File: src/rtl/spi_slv_shifter_if.sv
// Pin-side SPI signals plus the word-level tx/rx handshake of spi_slv_shifter.
interface spi_slv_shifter_if #(
   parameter int DATA_W = 8
);
   logic              sclk_in;
   logic              mosi_in;
   logic              cs_in;
   logic              miso_oe;
   logic [DATA_W-1:0] tx_data;
   logic              tx_valid;
   logic              tx_ready;
   logic [DATA_W-1:0] rx_data;
   logic              rx_valid;
   logic              busy;
   logic              frame_err;

   modport slave (
      input  sclk_in, mosi_in, cs_in, tx_data, tx_valid,
      output miso_oe, tx_ready, rx_data, rx_valid, busy, frame_err
   );

   modport master (
      output sclk_in, mosi_in, cs_in, tx_data, tx_valid,
      input  miso_oe, tx_ready, rx_data, rx_valid, busy, frame_err
   );
endinterface

File: src/rtl/spi_slv_shifter.sv
// Oversampling SPI slave shifter with a one-entry tx buffer and open-drain miso.
// Optional macro SPI_SLV_ECHO_EN: an empty tx buffer sends the last received word instead of TX_DEFAULT.
module spi_slv_shifter #(
   parameter int                DATA_W     = 8,
   parameter bit                CPOL       = 1'b0,
   parameter bit                CPHA       = 1'b0,
   parameter logic [DATA_W-1:0] TX_DEFAULT = '1
) (
   input logic              clk,
   input logic              rst_b,
   spi_slv_shifter_if.slave bus
);

   typedef enum logic [1:0] {IDLE, LOAD, SHIFT} state_t;

   localparam int              CNT_W    = $clog2(DATA_W + 1);
   localparam logic [CNT_W-1:0] LAST_BIT = CNT_W'(DATA_W - 1);

   state_t            state;
   logic [CNT_W-1:0]  bit_cnt;
   logic [DATA_W-1:0] shift_reg;
   logic [DATA_W-1:0] tx_buf;
   logic              tx_full;
   logic              miso_q;
   logic [DATA_W-1:0] rx_data_q;
   logic              rx_valid_q;
   logic              frame_err_q;

   // [0]/[1] form the synchronizer, [2] is the history used for edge detection
   logic [2:0]        sclk_s;
   logic [2:0]        cs_s;
   logic [1:0]        mosi_s;

   logic sclk_rise, sclk_fall, lead_edge, trail_edge;
   logic sample_edge, shift_edge, cs_fall, cs_rise, word_done;
   logic [DATA_W-1:0] empty_word, load_word;

   always_ff @(posedge clk or negedge rst_b) begin
      if (!rst_b) begin
         sclk_s <= {3{CPOL}};
         cs_s   <= 3'b111;
         mosi_s <= 2'b11;
      end else begin
         sclk_s <= {sclk_s[1:0], bus.sclk_in};
         cs_s   <= {cs_s[1:0], bus.cs_in};
         mosi_s <= {mosi_s[0], bus.mosi_in};
      end
   end

   assign sclk_rise   = sclk_s[1] & ~sclk_s[2];
   assign sclk_fall   = ~sclk_s[1] & sclk_s[2];
   assign lead_edge   = CPOL ? sclk_fall : sclk_rise;
   assign trail_edge  = CPOL ? sclk_rise : sclk_fall;
   assign sample_edge = CPHA ? trail_edge : lead_edge;
   assign shift_edge  = CPHA ? lead_edge : trail_edge;
   assign cs_fall     = ~cs_s[1] & cs_s[2];
   assign cs_rise     = cs_s[1] & ~cs_s[2];
   assign word_done   = sample_edge && (bit_cnt == LAST_BIT);

`ifdef SPI_SLV_ECHO_EN
   assign empty_word = rx_data_q;
`else
   assign empty_word = TX_DEFAULT;
`endif

   assign load_word = tx_full ? tx_buf : empty_word;

   // Main FSM; the tx buffer write sits above the case so a write landing in LOAD
   // with an empty buffer fills it for the following word only.
   always_ff @(posedge clk or negedge rst_b) begin
      if (!rst_b) begin
         state       <= IDLE;
         bit_cnt     <= '0;
         shift_reg   <= '0;
         tx_buf      <= '0;
         tx_full     <= 1'b0;
         miso_q      <= 1'b1;
         rx_data_q   <= '0;
         rx_valid_q  <= 1'b0;
         frame_err_q <= 1'b0;
      end else begin
         rx_valid_q  <= 1'b0;
         frame_err_q <= 1'b0;

         if (bus.tx_valid && !tx_full) begin
            tx_buf  <= bus.tx_data;
            tx_full <= 1'b1;
         end

         case (state)
            IDLE: begin
               bit_cnt <= '0;
               miso_q  <= 1'b1;
               if (cs_fall) state <= LOAD;
            end

            LOAD: begin
               if (cs_rise) begin
                  state  <= IDLE;
                  miso_q <= 1'b1;
               end else begin
                  shift_reg <= load_word;
                  if (tx_full) tx_full <= 1'b0;
                  if (!CPHA) miso_q <= load_word[DATA_W-1];
                  state <= SHIFT;
               end
            end

            SHIFT: begin
               if (sample_edge) begin
                  shift_reg <= {shift_reg[DATA_W-2:0], mosi_s[1]};
                  if (word_done) begin
                     rx_data_q  <= {shift_reg[DATA_W-2:0], mosi_s[1]};
                     rx_valid_q <= 1'b1;
                     bit_cnt    <= '0;
                  end else begin
                     bit_cnt <= bit_cnt + CNT_W'(1);
                  end
               end else if (shift_edge && (CPHA || bit_cnt != '0)) begin
                  // With CPHA=0 the MSB went out at LOAD, so the last bit's trailing edge is skipped
                  miso_q <= shift_reg[DATA_W-1];
               end

               if (cs_rise) begin
                  state   <= IDLE;
                  miso_q  <= 1'b1;
                  bit_cnt <= '0;
                  if (!word_done && bit_cnt != '0) frame_err_q <= 1'b1;
               end else if (word_done) begin
                  state <= LOAD;
               end
            end

            default: state <= IDLE;
         endcase
      end
   end

   assign bus.miso_oe   = miso_q;
   assign bus.tx_ready  = ~tx_full;
   assign bus.rx_data   = rx_data_q;
   assign bus.rx_valid  = rx_valid_q;
   assign bus.busy      = (state != IDLE);
   assign bus.frame_err = frame_err_q;

endmodule

File: src/flat_wrapper.sv
// flat-port wrapper written by rule: the top's interface ports become plain ports
module spi_slv_shifter_flat 
#(
   parameter int                DATA_W     = 8,
   parameter bit                CPOL       = 1'b0,
   parameter bit                CPHA       = 1'b0,
   parameter logic [DATA_W-1:0] TX_DEFAULT = '1
)
  (clk, rst_b, bus_sclk_in, bus_mosi_in, bus_cs_in, bus_tx_data, bus_tx_valid, bus_miso_oe, bus_tx_ready, bus_rx_data, bus_rx_valid, bus_busy, bus_frame_err);
  spi_slv_shifter_if #(.DATA_W(DATA_W)) bus_i ();
  input logic clk;
  input logic rst_b;
  input wire logic [$bits(bus_i.sclk_in)-1:0] bus_sclk_in;
  input wire logic [$bits(bus_i.mosi_in)-1:0] bus_mosi_in;
  input wire logic [$bits(bus_i.cs_in)-1:0] bus_cs_in;
  input wire logic [$bits(bus_i.tx_data)-1:0] bus_tx_data;
  input wire logic [$bits(bus_i.tx_valid)-1:0] bus_tx_valid;
  output wire logic [$bits(bus_i.miso_oe)-1:0] bus_miso_oe;
  output wire logic [$bits(bus_i.tx_ready)-1:0] bus_tx_ready;
  output wire logic [$bits(bus_i.rx_data)-1:0] bus_rx_data;
  output wire logic [$bits(bus_i.rx_valid)-1:0] bus_rx_valid;
  output wire logic [$bits(bus_i.busy)-1:0] bus_busy;
  output wire logic [$bits(bus_i.frame_err)-1:0] bus_frame_err;
  assign bus_i.sclk_in = bus_sclk_in;
  assign bus_i.mosi_in = bus_mosi_in;
  assign bus_i.cs_in = bus_cs_in;
  assign bus_i.tx_data = bus_tx_data;
  assign bus_i.tx_valid = bus_tx_valid;
  assign bus_miso_oe = bus_i.miso_oe;
  assign bus_tx_ready = bus_i.tx_ready;
  assign bus_rx_data = bus_i.rx_data;
  assign bus_rx_valid = bus_i.rx_valid;
  assign bus_busy = bus_i.busy;
  assign bus_frame_err = bus_i.frame_err;
  spi_slv_shifter #(.DATA_W(DATA_W), .CPOL(CPOL), .CPHA(CPHA), .TX_DEFAULT(TX_DEFAULT)) u_core (.clk(clk), .rst_b(rst_b), .bus(bus_i));
endmodule
File: config.mk
export PLATFORM = asap7
export DESIGN_NAME = spi_slv_shifter_flat
export DESIGN_NICKNAME = d
export VERILOG_FILES = /design/src/rtl/spi_slv_shifter_if.sv /design/src/rtl/spi_slv_shifter.sv /design/src/flat_wrapper.sv
export SDC_FILE = /design/constraint.sdc
export NUM_CORES = 1
export LEC_CHECK = 0
export ABC_CLOCK_PERIOD_IN_PS = 173
export BUFFER_PORTS_ARGS = -buffer_cell BUFx2_ASAP7_75t_R
export CORE_MARGIN = 3
export CORE_UTILIZATION = 50
export CORNER = BC
export DETAILED_ROUTE_END_ITERATION = 8
export GPL_TIMING_DRIVEN = 0
export PLACE_DENSITY = 0.75
export SETUP_SLACK_MARGIN = 50.0
export SKIP_LAST_GASP = 1
export SLEW_MARGIN = 5
export SYNTH_ARGS = -nofsm -noshare
export SYNTH_HDL_FRONTEND = slang
export SYNTH_SLANG_ARGS = --single-unit
File: constraint.sdc
# times in ps, capacitances in fF
create_clock -name clk -period 173 [get_ports clk]
set_clock_uncertainty 5 [all_clocks]
set_input_delay 25.95 -clock clk [delete_from_list [all_inputs] [get_ports clk]]
set_output_delay 25.95 -clock clk [all_outputs]
set_load 0.5 [all_outputs]
# After elaboration in Yosys (flattened, before gate mapping)
# Cells that the tools add are included.
# classes
reduce_logical,17
n_eq_ne,10
muxes,28
n_bitwise,9
add_sub_neg,1
# op_table
op,count
8-bit 2-to-1 mux,3
8-bit one-hot mux with 2 select lines,1
1-bit 2-to-1 mux,14
4-bit 2-to-1 mux,3
"3-bit by 1-bit inequality test with 1-bit output, second input constant",3
3-bit AND reduction,3
2-bit 2-to-1 mux,4
4-bit one-hot mux with 2 select lines,1
2-bit one-hot mux with 3 select lines,1
2-bit nonzero test,3
1-bit NOT,5
"4-bit by 1-bit adder with 4-bit output, second input constant",1
1-bit AND,4
"4-bit by 3-bit equality test with 1-bit output, second input constant",1
1-bit logical AND,4
"2-bit by 1-bit inequality test with 1-bit output, second input constant",2
2-bit AND reduction,2
4-bit nonzero test,1
"3-bit inequality test, second input constant",1
1-bit one-hot mux with 3 select lines,1
3-bit nonzero test,1
"2-bit by 1-bit equality test with 1-bit output, second input constant",1
"2-bit equality test, second input constant",1
1-bit zero test,2
other kinds (2),2
# word_totals
inputBits,14
ff_bits,42
elab_cells,77
output_inout_bits,13

# Longest topological paths before layout
# Gate-level depths: netlist (run 1).
# depth
ltp_word,8
mapped_depth,8
depth_no_buf,5

# Worst setup path before layout (run 1)
# No wires, ideal clock.
# synth_path
kind,flip-flop to flip-flop
startpoint,reg u_core.state[1]
endpoint,reg u_core.shift_reg[5]
n_path_buf,2
synth_period_minus_slack_ps,177.3
setup_time_ps,14.6
required_time_ps,153.4
arrival_time_ps,157.6
stages_incl_launch_ff,8
setup_slack_ps,-4.3
cell_sequence,DFFASRHQNx1 -> INVx2 -> AND2x2 -> AO32x1 -> BUFx6f -> BUFx12f -> NOR2x1 -> AO21x2
# synth_via
elab_chain_len,3
elab_cells_between_ends,7
cone_classes,4 x eq/ne; 1 x mux; 2 x reduce/logical
# synth_rtl
item,line,text
"start, declared",spi_slv_shifter.sv:19,state_t state;
"start signal, assigned",spi_slv_shifter.sv:72,state <= IDLE;
"start signal, assigned",spi_slv_shifter.sv:94,if (cs_fall) state <= LOAD;
"start signal, assigned",spi_slv_shifter.sv:99,state <= IDLE;
2-bit equality test / 2-bit by 1-bit equality test with 1-bit output (equally long branches),spi_slv_shifter.sv:90,case (state)
2-bit by 1-bit inequality test with 1-bit output (no line) (tied with other cells),n/a,
3-bit AND reduction (no line),n/a,
"end signal, assigned",spi_slv_shifter.sv:102,shift_reg <= load_word;
"end signal, assigned",spi_slv_shifter.sv:111,"shift_reg <= {shift_reg[DATA_W-2:0], mosi_s[1]};"
"end, declared",spi_slv_shifter.sv:21,logic [DATA_W-1:0] shift_reg;
# Parallel ways exist; a longest one is shown, timed or not.
# A chain may end at the register's enable or synchronous reset.

# Worst setup path after layout (run 1)
# layout_path
startpoint,reg u_core.state[1]
endpoint,reg u_core.shift_reg[6]
# Same word-level chain as after synthesis.

==> results by group, run 1 <==
STA
  – Relative slew slack: 0.536
  – Tmin final: 173 ps
  – Final Hold Vio Count: 1
  – Hold_ws: -0.905 ps
  – RSZ-0062 raised after global routing: true
  – Final Cycle Share: 1.00
  – Final setup fails: 3
  – Least-Margin Pin Slew: ~150 ps
  – TNS Setup: -1.18 ps
  – Final WS setup: -0.500 ps
  – Fmax: 5.76 GHz
  – Final slew viol count: 0

Synth
  – Sequential area share after synthesis: 0.557
  – Asr flop ratio synth: 1.00
  – Yosys top cell by area: DFFASRHQNx1
  – Synth Warn #: 1
  – Mean Syn Cell Area: ~0.16 µm²
  – #FFs+latches synth: 42
  – Syn Inst Count: 182
  – Synth area leaders: DFFASRHQNx1 56%, AOI21x1 8.2%, AND3x1 6.1%, NAND2x1 5.2%, OA21x2 4.3%
  – Syn Std Cell Area: ~29 µm²
  – Most common flop cell mapped by yosys: DFFASRHQNx1
  – Count of unique library cells instantiated by Yosys: 28
  – Area share of the largest cell type after synthesis: 0.557
  – Most frequent cells after synthesis: 42 x DFFASRHQNx1, 22 x INVx1, 20 x AND3x1, 20 x AOI21x1, 17 x NAND2x1
  – Top-count cell post-synth: DFFASRHQNx1

Run
  – Max Cap Violations: 0

Die
  – Starting density of the core: 0.522
  – Die footprint: about 180 µm²
  – Die height: 13.6 µm
  – Core footprint: between 50 and 60 µm²
  – Die W: around 14 µm
  – Boundary pin count: 27
  – Row count: 27

Place
  – IO buf count: 26
  – GP Congestion: 0.512
  – Post-DP HPWL: roughly 370 µm

Finish
  – Nets@finish: around 330
  – N_diodes: 0
  – Area delta synth->final: 42.8%
  – Layout cell share with drive strength beyond 1: 0.422
  – FILL cells: about 280

Clock tree
  – Sink Count: between 40 and 50
  – Clock Latency Late Sink: 39 ps
  – Clk slew on worst S/H paths: 27 ps
  – TritonCTS Buffers: 5
  – Clock Tree Buf Depth: 2
  – CTS tree: done
  – Clock Tree Root: BUFx2
  – CTS HTree Levels: 2

Worst setup path
  – Critical Path AT: 196 ps
  – Cells on worst reg2reg path: 7
  – Worst R2R Setup Slack: -0.5 ps
  – Worst setup SP type: flip-flop
  – CP Max Fanout: 6
  – Worst Path Required: around 200 ps
  – R2R Path End: u_core.shift_reg[6]$_DFFE_PN0P_
  – Worst R2R Start: u_core.state[1]$_DFFE_PN0P_
  – Crit end category: flip-flop
  – WS Path Type: flip-flop to flip-flop

GRT
  – GR Overflow Total: 0
  – Largest net degree at the start of global routing: between 40 and 50
  – First-pass GRT wire length: approximately 900 µm
  – Gr usage total: 0.0371
  – Vias in the first global route: approximately 1900

Status
  – Outcome: complete, but fails checks
  – Violations in the final reports: hold timing, setup timing

Routing
  – Initial drt markers: 21
  – Residual DRC: 0
  – Post-DRT Antenna Nets: 0
  – Final WL: 546 µm
  – Pre-antenna DRT Iters: 4
  – Detail-routed via count per cell: between 5 and 6
  – Routed via count: between 2000 and 2500
  – Wire length per cell: roughly 1.5 µm

Hold path
  – Hold Crit Class: primary input to async pin

Power
  – Static Leak: 23.0 nW
  – VDD IR max: 6.11 mV
  – Pwr/cell area: a little under 30000 nW/µm²
-- final cells by class --
class / count / area, µm² / area share
plain buffers: 7 / 1.14 / 0.0279
repair buffers: 81 / 7.00 / 0.172
multi-input cells: 107 / 11.3 / 0.276
inverters: 26 / 1.21 / 0.0297
tie cells: 42 / 1.84 / 0.0450
flip-flops and latches: 42 / 15.9 / 0.390
well taps: 54 / 1.57 / 0.0386
clock buffers: 8 / 0.846 / 0.0207
-- metal layers --
metal  vias to the layer above  wire length, µm  track usage
M1                         814                -            -
M2                        1101              191       0.0717
M3                          82              273       0.0751
M4                          16               70       0.0251
M5                           0               12      0.00889
M6                           0                0            0
M7                           -                0            0
-- worst max path at each step --
stage / slack, ps / from / depth (start not counted) / end
2_1_floorplan: -3 / u_core.state[1]$_DFFE_PN0P_ / 7 / u_core.shift_reg[6]$_DFFE_PN0P_
3_3_place_gp: -12 / u_core.state[1]$_DFFE_PN0P_ / 7 / u_core.shift_reg[6]$_DFFE_PN0P_
3_5_place_dp: -13 / u_core.state[1]$_DFFE_PN0P_ / 7 / u_core.shift_reg[5]$_DFFE_PN0P_
4_1_cts: -0.2 / u_core.state[1]$_DFFE_PN0P_ / 4 / bus_busy
5_1_grt: -5 / u_core.state[0]$_DFFE_PN0P_ / 8 / u_core.shift_reg[5]$_DFFE_PN0P_
6_report: -0.5 / u_core.state[1]$_DFFE_PN0P_ / 7 / u_core.shift_reg[6]$_DFFE_PN0P_
-- what timing repair did --
item | CTS | global route
hold endpoints to repair | 12 | 3
setup buffers | 29 | 3
gates resized for setup | 24 | 8
setup endpoints to repair | 47 | 47
gates cloned | 5 | 1
hold buffers | 15 | 3
pin swaps | 8 | 7
-- power breakdown --
part,internal [mW],switching (mW),leakage [nW]
Combinational,0.262,0.194,17.6
Clock,0.111,0.115,0.641
Sequential,0.425,0.0894,4.76
-- worst max-delay path, stage by stage (launching register included) --
cell	delay [ps]
DFFASRHQNx1	49
BUFx3	19
AND2x4	14
AO32x1	24
BUFx6f	16
BUFx12f	14
NOR2x2	6
AO21x2	12
-- cell usage in the layout (no fill, tap or decap), types with 4 or more instances in the layout --
cell	netlist	final
NAND2x1	17	13
AND3x1	20	20
INVx1	22	22
NAND2x2	1	6
BUFx6f	2	12
OA21x2	12	12
AO21x1	9	9
NOR2x1	10	7
BUFx3	3	40
DFFASRHQNx1	42	42
BUFx2	1	39
TIEHIx1	1	42
AND2x4	1	4
AOI21x1	20	20
-- cell families (layout without fill, tap and decap cells) --
group                  after synthesis  after routing  synth area share
other                                1             42           0.00153
AOI/OAI and AO/OA                   49             49             0.187
and+or+nand+nor                     57             58             0.180
DFF                                 42             42             0.557
buffers and inverters               33            122            0.0735
-- stage by stage --
stage	instance area (µm²)	utilization	power, mW	setup slack (ps)	cells
2_1_floorplan	30.8	-	0.838	-3.42	223
3_3_place_gp	34.3	0.626	0.884	-11.9	303
3_5_place_dp	34.3	0.626	0.889	-13.5	303
4_1_cts	39.9	0.728	1.18	-0.179	360
5_1_grt	40.8	0.745	1.24	-4.91	367
6_report	40.8	0.745	1.20	-0.500	367
Power figures use the tool's default switching activity.
==> inputs of run 2 (changes only) <==
Settings changed: CORE_UTILIZATION 50 to 44, PLACE_DENSITY 0.75 to 0.68.
==> run 2 against run 1 <==
The run ends with setup timing unresolved. Combinational power grew 2%. Global-route usage shrank 0.47 points. Critical path depth is the same. Clock-buffer cell count shrank 1. Worst setup slack lost 5.0 ps. Maximum frequency shrank 2.8%. Die area grew 7.5%. Sequential share of layout area shrank 0.30 points. Routed wire length shrank 2.6%. Total power grew 3.6%. Critical path type unchanged. Critical endpoint unchanged. Highest routed layer unchanged.
==> results by group, run 2 (synthesis gave the netlist of run 1 again) <==
Clock tree
  – CTS HTree Levels: 2 (unchanged)
  – TritonCTS Buffers: 5 (unchanged)
  – Clk slew on worst S/H paths: 28 ps (was 27 ps)
  – CTS tree: done (unchanged)
  – Clock Tree Buf Depth: 2 (unchanged)
  – Clock Tree Root: BUFx2 (unchanged)
  – Sink Count: 42 (unchanged)
  – Clock Latency Late Sink: 41 ps (was 39 ps)

Power
  – Static Leak: 23.3 nW (was 23.0 nW)
  – VDD IR max: 7.28 mV (was 6.11 mV)
  – Pwr/cell area: 30200 nW/µm² (was 29300 nW/µm²)

Routing
  – Post-DRT Antenna Nets: 0 (unchanged)
  – Detail-routed via count per cell: 5.38 (was 5.49)
  – Routed via count: 1959 (was 2013)
  – Wire length per cell: 1.46 µm (was 1.49 µm)
  – Initial drt markers: 64 (was 21)
  – Residual DRC: 0 (unchanged)
  – Pre-antenna DRT Iters: 2 (was 4)
  – M4 wire len: 78 µm (was 70 µm)
  – Final WL: 532 µm (was 546 µm)
  – WL M2: 192 µm (was 191 µm)
  – M3 routed WL: 249 µm (was 273 µm)

Place
  – # placed instances: 305 (was 303)
  – IO buf count: 26 (unchanged)
  – GP Congestion: 0.540 (was 0.512)
  – Post-DP HPWL: 361 µm (was 367 µm)

Worst setup path
  – R2R Path End: u_core.shift_reg[6]$_DFFE_PN0P_ (unchanged)
  – CP Max Fanout: 5 (was 6)
  – WP buf/inv: 3 (unchanged)
  – Cells on worst reg2reg path: 7 (unchanged)
  – CP top delay family: flip-flops (was buffers and inverters)
  – Critical Path Max Stage Delay: 56 ps (was 49 ps)
  – Worst R2R Start: u_core.state[1]$_DFFE_PN0P_ (unchanged)
  – Crit end category: flip-flop (unchanged)
  – Critical Path Stages: 7 (unchanged)
  – Crit path cell chain: INVx2, AND2x4, AO32x1, BUFx6f, BUFx12f, NOR2x2, AO21x2 (was BUFx3, AND2x4, AO32x1, BUFx6f, BUFx12f, NOR2x2, AO21x2)
  – Worst setup SP type: flip-flop (unchanged)
  – Worst R2R Setup Slack: -6 ps (was -0.5 ps)
  – Critical path's slowest cell: DFFASRHQNx1 (unchanged)
  – WS Path Type: flip-flop to flip-flop (unchanged)
  – Worst Path Required: 196 ps (was 195 ps)
  – Critical Path AT: 201 ps (was 196 ps)

GRT
  – GR Overflow Total: 0 (unchanged)
  – Gr usage total: 0.0324 (was 0.0371)
  – Vias in the first global route: 1794 (was 1906)
  – First-pass GRT wire length: 836 µm (was 894 µm)
  – Largest net degree at the start of global routing: 43 (unchanged)

Die
  – Die W: 14.1 µm (was 13.6 µm)
  – Row count: 28 (was 27)
  – Boundary pin count: 27 (unchanged)
  – Die footprint: 198 µm² (was 184 µm²)
  – Core footprint: 60.4 µm² (was 54.7 µm²)
  – Die height: 14.1 µm (was 13.6 µm)
  – Starting density of the core: 0.473 (was 0.522)

Finish
  – Final Instance Count excl. Fillers: 364 (was 367)
  – Nets@finish: 321 (was 326)
  – Area of the multi-input gates: 12.0 µm² (was 11.3 µm²)
  – Area delta synth->final: 43.9% (was 42.8%)
  – FILL cells: 324 (was 277)
  – Most frequent cells in the layout: 42 x DFFASRHQNx1, 42 x TIEHIx1, 37 x BUFx3 (was 42 x DFFASRHQNx1, 42 x TIEHIx1, 40 x BUFx3)
  – N_diodes: 0 (unchanged)
  – FF/Latch Area: 15.9 µm² (unchanged)
  – Layout cell share with drive strength beyond 1: 0.442 (was 0.422)

Hold path
  – Hold Crit Class: primary input to async pin (unchanged)

Run
  – Max Cap Violations: 0 (unchanged)

STA
  – Relative slew slack: 0.569 (was 0.536)
  – Final WS setup: -5.54 ps (was -0.500 ps)
  – Tmin final: 179 ps (was 173 ps)
  – Final slew viol count: 0 (unchanged)
  – Final setup fails: 11 (was 3)
  – Least-Margin Pin Slew: 138 ps (was 148 ps)
  – Hold_ws: 1.85 ps (was -0.905 ps)
  – RSZ-0062 raised after global routing: true (unchanged)
  – Fmax: 5.60 GHz (was 5.76 GHz)
  – TNS Setup: -42.4 ps (was -1.18 ps)
  – Final Cycle Share: 1.03 (was 1.00)
  – Final Hold Vio Count: 0 (was 1)

Status
  – Violations in the final reports: setup timing (was hold timing, setup timing)
  – Outcome: complete, but fails checks (unchanged)
-- run 2: changes by cell type in the layout (fill, tap and decap cells not counted), sizes merged --
cell,change
BUF,-7
INV,+1
NAND2,+1
-- run 2: power breakdown --
group	switching, mW	total [mW]	internal, mW
clock network	0.120	0.241	0.121
logic	0.196	0.466	0.270
registers	0.108	0.533	0.425
-- run 2: worst max-delay path by stage --
stage                           startpoint                              end  slack, ps
6_report       u_core.state[1]$_DFFE_PN0P_  u_core.shift_reg[6]$_DFFE_PN0P_         -6
5_1_grt        u_core.state[1]$_DFFE_PN0P_  u_core.shift_reg[1]$_DFFE_PN0P_        -10
4_1_cts        u_core.state[1]$_DFFE_PN0P_  u_core.shift_reg[6]$_DFFE_PN0P_         -3
3_5_place_dp   u_core.state[1]$_DFFE_PN0P_  u_core.shift_reg[5]$_DFFE_PN0P_        -13
3_3_place_gp   u_core.state[1]$_DFFE_PN0P_  u_core.shift_reg[6]$_DFFE_PN0P_        -12
2_1_floorplan  u_core.state[1]$_DFFE_PN0P_  u_core.shift_reg[6]$_DFFE_PN0P_         -3
-- run 2: area by class of cell --
type,count,share of cell area
sequential,42,0.387
clock buffer,7,0.0202
inverter,26,0.0294
timing repair buffer,75,0.159
tap,56,0.0397
tie,42,0.0447
clock inverter,1,0.00177
buffer,7,0.0263
multi-input combinational,108,0.291
-- run 2: timing repair --
item                       CTS  global route
cloned                       4             2
hold buffers                17             1
setup buffers               21             6
setup endpoints to repair   47            47
gates resized for setup     23            14
pin swaps                    2             9
hold endpoints to repair    12             1
-- run 2: routing by layer --
metal | share of wire | vias up | global-route usage
M5 | 0.023 | 0 | 0.00855
M3 | 0.47 | 80 | 0.0569
M7 | 0 | - | 0
M2 | 0.36 | 1061 | 0.0705
M4 | 0.15 | 13 | 0.0240
M1 | - | 805 | -
M6 | 0 | 0 | 0
-- run 2: per-stage QoR --
| stage | utilization | worst slack [ps] | power [mW] | cell area, µm² |
|---|---|---|---|---|
| after detailed placement | 0.568 | -13.3 | 0.891 | 34.3 |
| after global placement | 0.568 | -11.9 | 0.886 | 34.3 |
| after CTS | 0.653 | -2.60 | 1.19 | 39.4 |
| final | 0.680 | -5.54 | 1.24 | 41.1 |
| after global routing | 0.680 | -9.79 | 1.28 | 41.1 |
| after floorplan | - | -3.42 | 0.838 | 30.8 |
==> inputs of run 3 (changes only) <==
Settings changed: ABC_AREA set to 1, CORE_ASPECT_RATIO set to 1.1.
==> run 3 against run 2 <==
The flow now finishes without violations. Sequential cell count is the same. Clock power shrank 4%. Sequential share of layout area shrank 4.4 points. Cell count grew 19%. Total power grew 33%. Die area grew 7.9%.
==> results by group, run 3 <==
Status
  – Outcome: complete, no violations (was complete, but fails checks)

Die
  – Die footprint: 213 µm² (was 198 µm²)
  – Core footprint: 70.5 µm² (was 60.4 µm²)
  – Starting density of the core: 0.462 (was 0.473)
  – Row count: 32 (was 28)
  – Die W: 14.2 µm (was 14.1 µm)
  – Boundary pin count: 27 (unchanged)
  – Die height: 15.0 µm (was 14.1 µm)

STA
  – Final setup fails: 0 (was 11)
  – Tmin final: 173 ps (was 179 ps)
  – RSZ-0062 raised after global routing: true (unchanged)
  – Fmax: 5.78 GHz (was 5.60 GHz)
  – Relative slew slack: 0.535 (was 0.569)
  – Final WS setup: 0.0289 ps (was -5.54 ps)
  – Hold_ws: 2.83 ps (was 1.85 ps)
  – Final Hold Vio Count: 0 (unchanged)
  – Final Cycle Share: 1.00 (was 1.03)
  – Least-Margin Pin Slew: 149 ps (was 138 ps)
  – Final slew viol count: 0 (unchanged)

Worst setup path
  – Critical path's slowest cell: DFFASRHQNx1 (unchanged)
  – Critical Path Stages: 8 (was 7)
  – CP Max Fanout: 8 (was 5)
  – CP top delay family: buffers and inverters (was flip-flops)
  – Critical Path Max Stage Delay: 46 ps (was 56 ps)
  – WS Path Type: flip-flop to flip-flop (unchanged)
  – Worst Path Required: 195 ps (was 196 ps)
  – Crit path cell chain: BUFx6f, INVx4, NOR2x2, BUFx6f, NAND2x2, OAI21x1, BUFx6f, OAI21x1 (was INVx2, AND2x4, AO32x1, BUFx6f, BUFx12f, NOR2x2, AO21x2)
  – Crit end category: flip-flop (unchanged)
  – WP buf/inv: 4 (was 3)
  – Most frequent CP cell: BUFx6f
  – Critical Path AT: 195 ps (was 201 ps)
  – Worst setup SP type: flip-flop (unchanged)
  – Cells on worst reg2reg path: 8 (was 7)

Routing
  – Final WL: 610 µm (was 532 µm)
  – M3 routed WL: 301 µm (was 249 µm)
  – Routed via count: 2240 (was 1959)
  – Pre-antenna DRT Iters: 4 (was 2)
  – M4 wire len: 52 µm (was 78 µm)
  – WL M2: 229 µm (was 192 µm)
  – DR top layer: M5 (unchanged)
  – Wire length per cell: 1.41 µm (was 1.46 µm)
  – Detail-routed via count per cell: 5.19 (was 5.38)
  – Residual DRC: 0 (unchanged)
  – Initial drt markers: 48 (was 64)
  – Post-DRT Antenna Nets: 0 (unchanged)

Synth
  – Synth Warn #: 1 (unchanged)
  – Syn Inst Count: 228 (was 182)
  – Top-count cell post-synth: NAND2x1 (was DFFASRHQNx1)
  – Asr flop ratio synth: 1.00 (unchanged)
  – Most common flop cell mapped by yosys: DFFASRHQNx1 (unchanged)
  – Count of unique library cells instantiated by Yosys: 23 (was 28)
  – #FFs+latches synth: 42 (unchanged)
  – Syn Std Cell Area: 32.5 µm² (was 28.6 µm²)
  – Area share of the largest cell type after synthesis: 0.489 (was 0.557)
  – Yosys top cell by area: DFFASRHQNx1 (unchanged)
  – Synth area leaders: DFFASRHQNx1 49%, NAND2x1 16%, OAI21x1 5.7%, INVx1 5.1%, AO21x1 4.8% (was DFFASRHQNx1 56%, AOI21x1 8.2%, AND3x1 6.1%, NAND2x1 5.2%, OA21x2 4.3%)
  – Most frequent cells after synthesis: 61 x NAND2x1, 42 x DFFASRHQNx1, 38 x INVx1 (was 42 x DFFASRHQNx1, 22 x INVx1, 20 x AND3x1, 20 x AOI21x1, 17 x NAND2x1)
  – Mean Syn Cell Area: 0.143 µm² (was 0.157 µm²)
  – Sequential area share after synthesis: 0.489 (was 0.557)

GRT
  – First-pass GRT wire length: 1010 µm (was 836 µm)
  – Largest net degree at the start of global routing: 43 (unchanged)
  – GR Overflow Total: 0 (unchanged)
  – Gr usage total: 0.0361 (was 0.0324)
  – Vias in the first global route: 2136 (was 1794)

Finish
  – Commonest non-fill, non-tap cell in the layout: NAND2x1
  – Area delta synth->final: 42.7% (was 43.9%)
  – N_diodes: 0 (unchanged)
  – Most frequent cells in the layout: 50 x NAND2x1, 47 x BUFx3, 43 x BUFx2 (was 42 x DFFASRHQNx1, 42 x TIEHIx1, 37 x BUFx3)
  – FILL cells: 379 (was 324)
  – Nets@finish: 381 (was 321)
  – Layout cell share with drive strength beyond 1: 0.383 (was 0.442)

Clock tree
  – Clock Tree Buf Depth: 2 (unchanged)
  – TritonCTS Buffers: 5 (unchanged)
  – CTS HTree Levels: 2 (unchanged)
  – Clock Latency Late Sink: 41 ps (about the same)
  – Clock Tree Root: BUFx2 (unchanged)
  – CTS tree: done (unchanged)
  – Clk slew on worst S/H paths: 29 ps (was 28 ps)
  – Sink Count: 42 (unchanged)

Place
  – GP Congestion: 0.497 (was 0.540)
  – IO buf count: 26 (unchanged)
  – Post-DP HPWL: 416 µm (was 361 µm)
  – Post-Place Worst Slack: -22.7 ps (was -13.3 ps)

Power
  – Logic gate share of total power: 0.558 (was 0.376)
  – Static Leak: 26.7 nW (was 23.3 nW)
  – Reg power frac: 0.302 (was 0.430)
  – Switching Power: 0.693 mW (was 0.424 mW)
  – Int Pwr: 0.959 mW (was 0.815 mW)
  – Clk pwr share: 0.140 (was 0.194)
  – VDD IR max: 9.33 mV (was 7.28 mV)
  – Switching Share: 0.420 (was 0.342)
  – Pwr/cell area: 35600 nW/µm² (was 30200 nW/µm²)
  – Total power: 1.65 mW (was 1.24 mW)

Run
  – Max Cap Violations: 0 (unchanged)

Hold path
  – Hold Path Depth: 3
  – Hold Crit Class: primary input to flip-flop (was primary input to async pin)
==> run 3: cell types whose count changed after synthesis, moves of 3 or more <==
cell / delta
AND3x1: -19
AO21x1: +9
NOR2x1: +7
NAND3x1: +8
OA21x2: -12
OAI21x1: +15
NOR2x2: +3
NAND2x2: +3
AOI21x1: -16
INVx1: +16
NAND2x1: +44
==> run 3: timing repair <==
action | in CTS | in global routing
resized for setup | 29 | 15
hold endpoints to repair | 11 | 6
pin swaps | 7 | 7
setup buffers | 31 | 7
setup endpoints to repair | 47 | 47
hold buffers | 17 | 6
cloned | 3 | 1
==> run 3: routing by layer <==
layer / track usage / vias up
M5: 0.0123 / 0
M4: 0.0188 / 20
M1: - / 925
M7: 0 / -
M6: 0 / 0
M2: 0.0766 / 1220
M3: 0.0688 / 75
==> run 3: worst reg2reg max path, stage by stage, from the launching register on <==
cell and delay, ps:
DFFASRHQNx1 46, BUFx6f 17, INVx4 8, NOR2x2 11, BUFx6f 18, NAND2x2 13, OAI21x1 11, BUFx6f 19
OAI21x1 13
==> run 3: worst paths after layout <==
kind,slack (ps),start,end
max,0.03,u_core.state[0]$_DFFE_PN0P_,u_core.bit_cnt[2]$_DFFE_PN0P_
min,3,bus_tx_data[2],u_core.tx_buf[2]$_DFFE_PN0P_
max reg2reg,0.03,u_core.state[0]$_DFFE_PN0P_,u_core.bit_cnt[2]$_DFFE_PN0P_
min reg2reg,26,u_core.sclk_s[0]$_DFF_PN0_,u_core.sclk_s[1]$_DFF_PN0_
max in group asynchronous,84,rst_b,u_core.cs_s[2]$_DFF_PN1_
min in group asynchronous,10,rst_b,u_core.bus.rx_data[0]$_DFFE_PN0P_
==> run 3: metrics by stage <==
stage          area [µm²]  cells   util  TNS, ps
3_5_place_dp         38.4    359  0.545     -340
4_1_cts              44.4    418  0.630        0
5_1_grt              46.4    432  0.659    -31.5
2_1_floorplan        34.6    269      -    -87.0
6_report             46.4    432  0.659        0
3_3_place_gp         38.4    359  0.545     -318
==> run 3: cells by family after synthesis <==
| kind of cell | Yosys count | share of synthesized area |
|---|---|---|
| AO/OA/AOI/OAI | 41 | 0.135 |
| XOR/XNOR | 1 | 0.00493 |
| buffers and inverters | 47 | 0.0806 |
| other | 1 | 0.00134 |
| AND/OR/NAND/NOR | 96 | 0.289 |
| flip-flops | 42 | 0.489 |
==> run 3: area by class of cell <==
type,count,area (µm²),share of cell area
plain buffers,7,1.08,0.0232
tie cells,42,1.84,0.0396
flip-flops and latches,42,15.9,0.343
repair buffers,91,7.93,0.171
multi-input cells,138,15.1,0.325
well taps,64,1.87,0.0402
clock inverters,1,0.0875,0.00188
inverters,40,1.85,0.0399
clock buffers,7,0.773,0.0166
==> run 3: power by group through the flow <==
stage / sequential [mW] / combinational, mW / clock [mW]
after global routing: 0.505 / 0.968 / 0.246
final: 0.499 / 0.921 / 0.232
after global placement: 0.503 / 0.705 / 0
after floorplan: 0.495 / 0.632 / 0
after detailed placement: 0.504 / 0.712 / 0
after CTS: 0.488 / 0.843 / 0.234
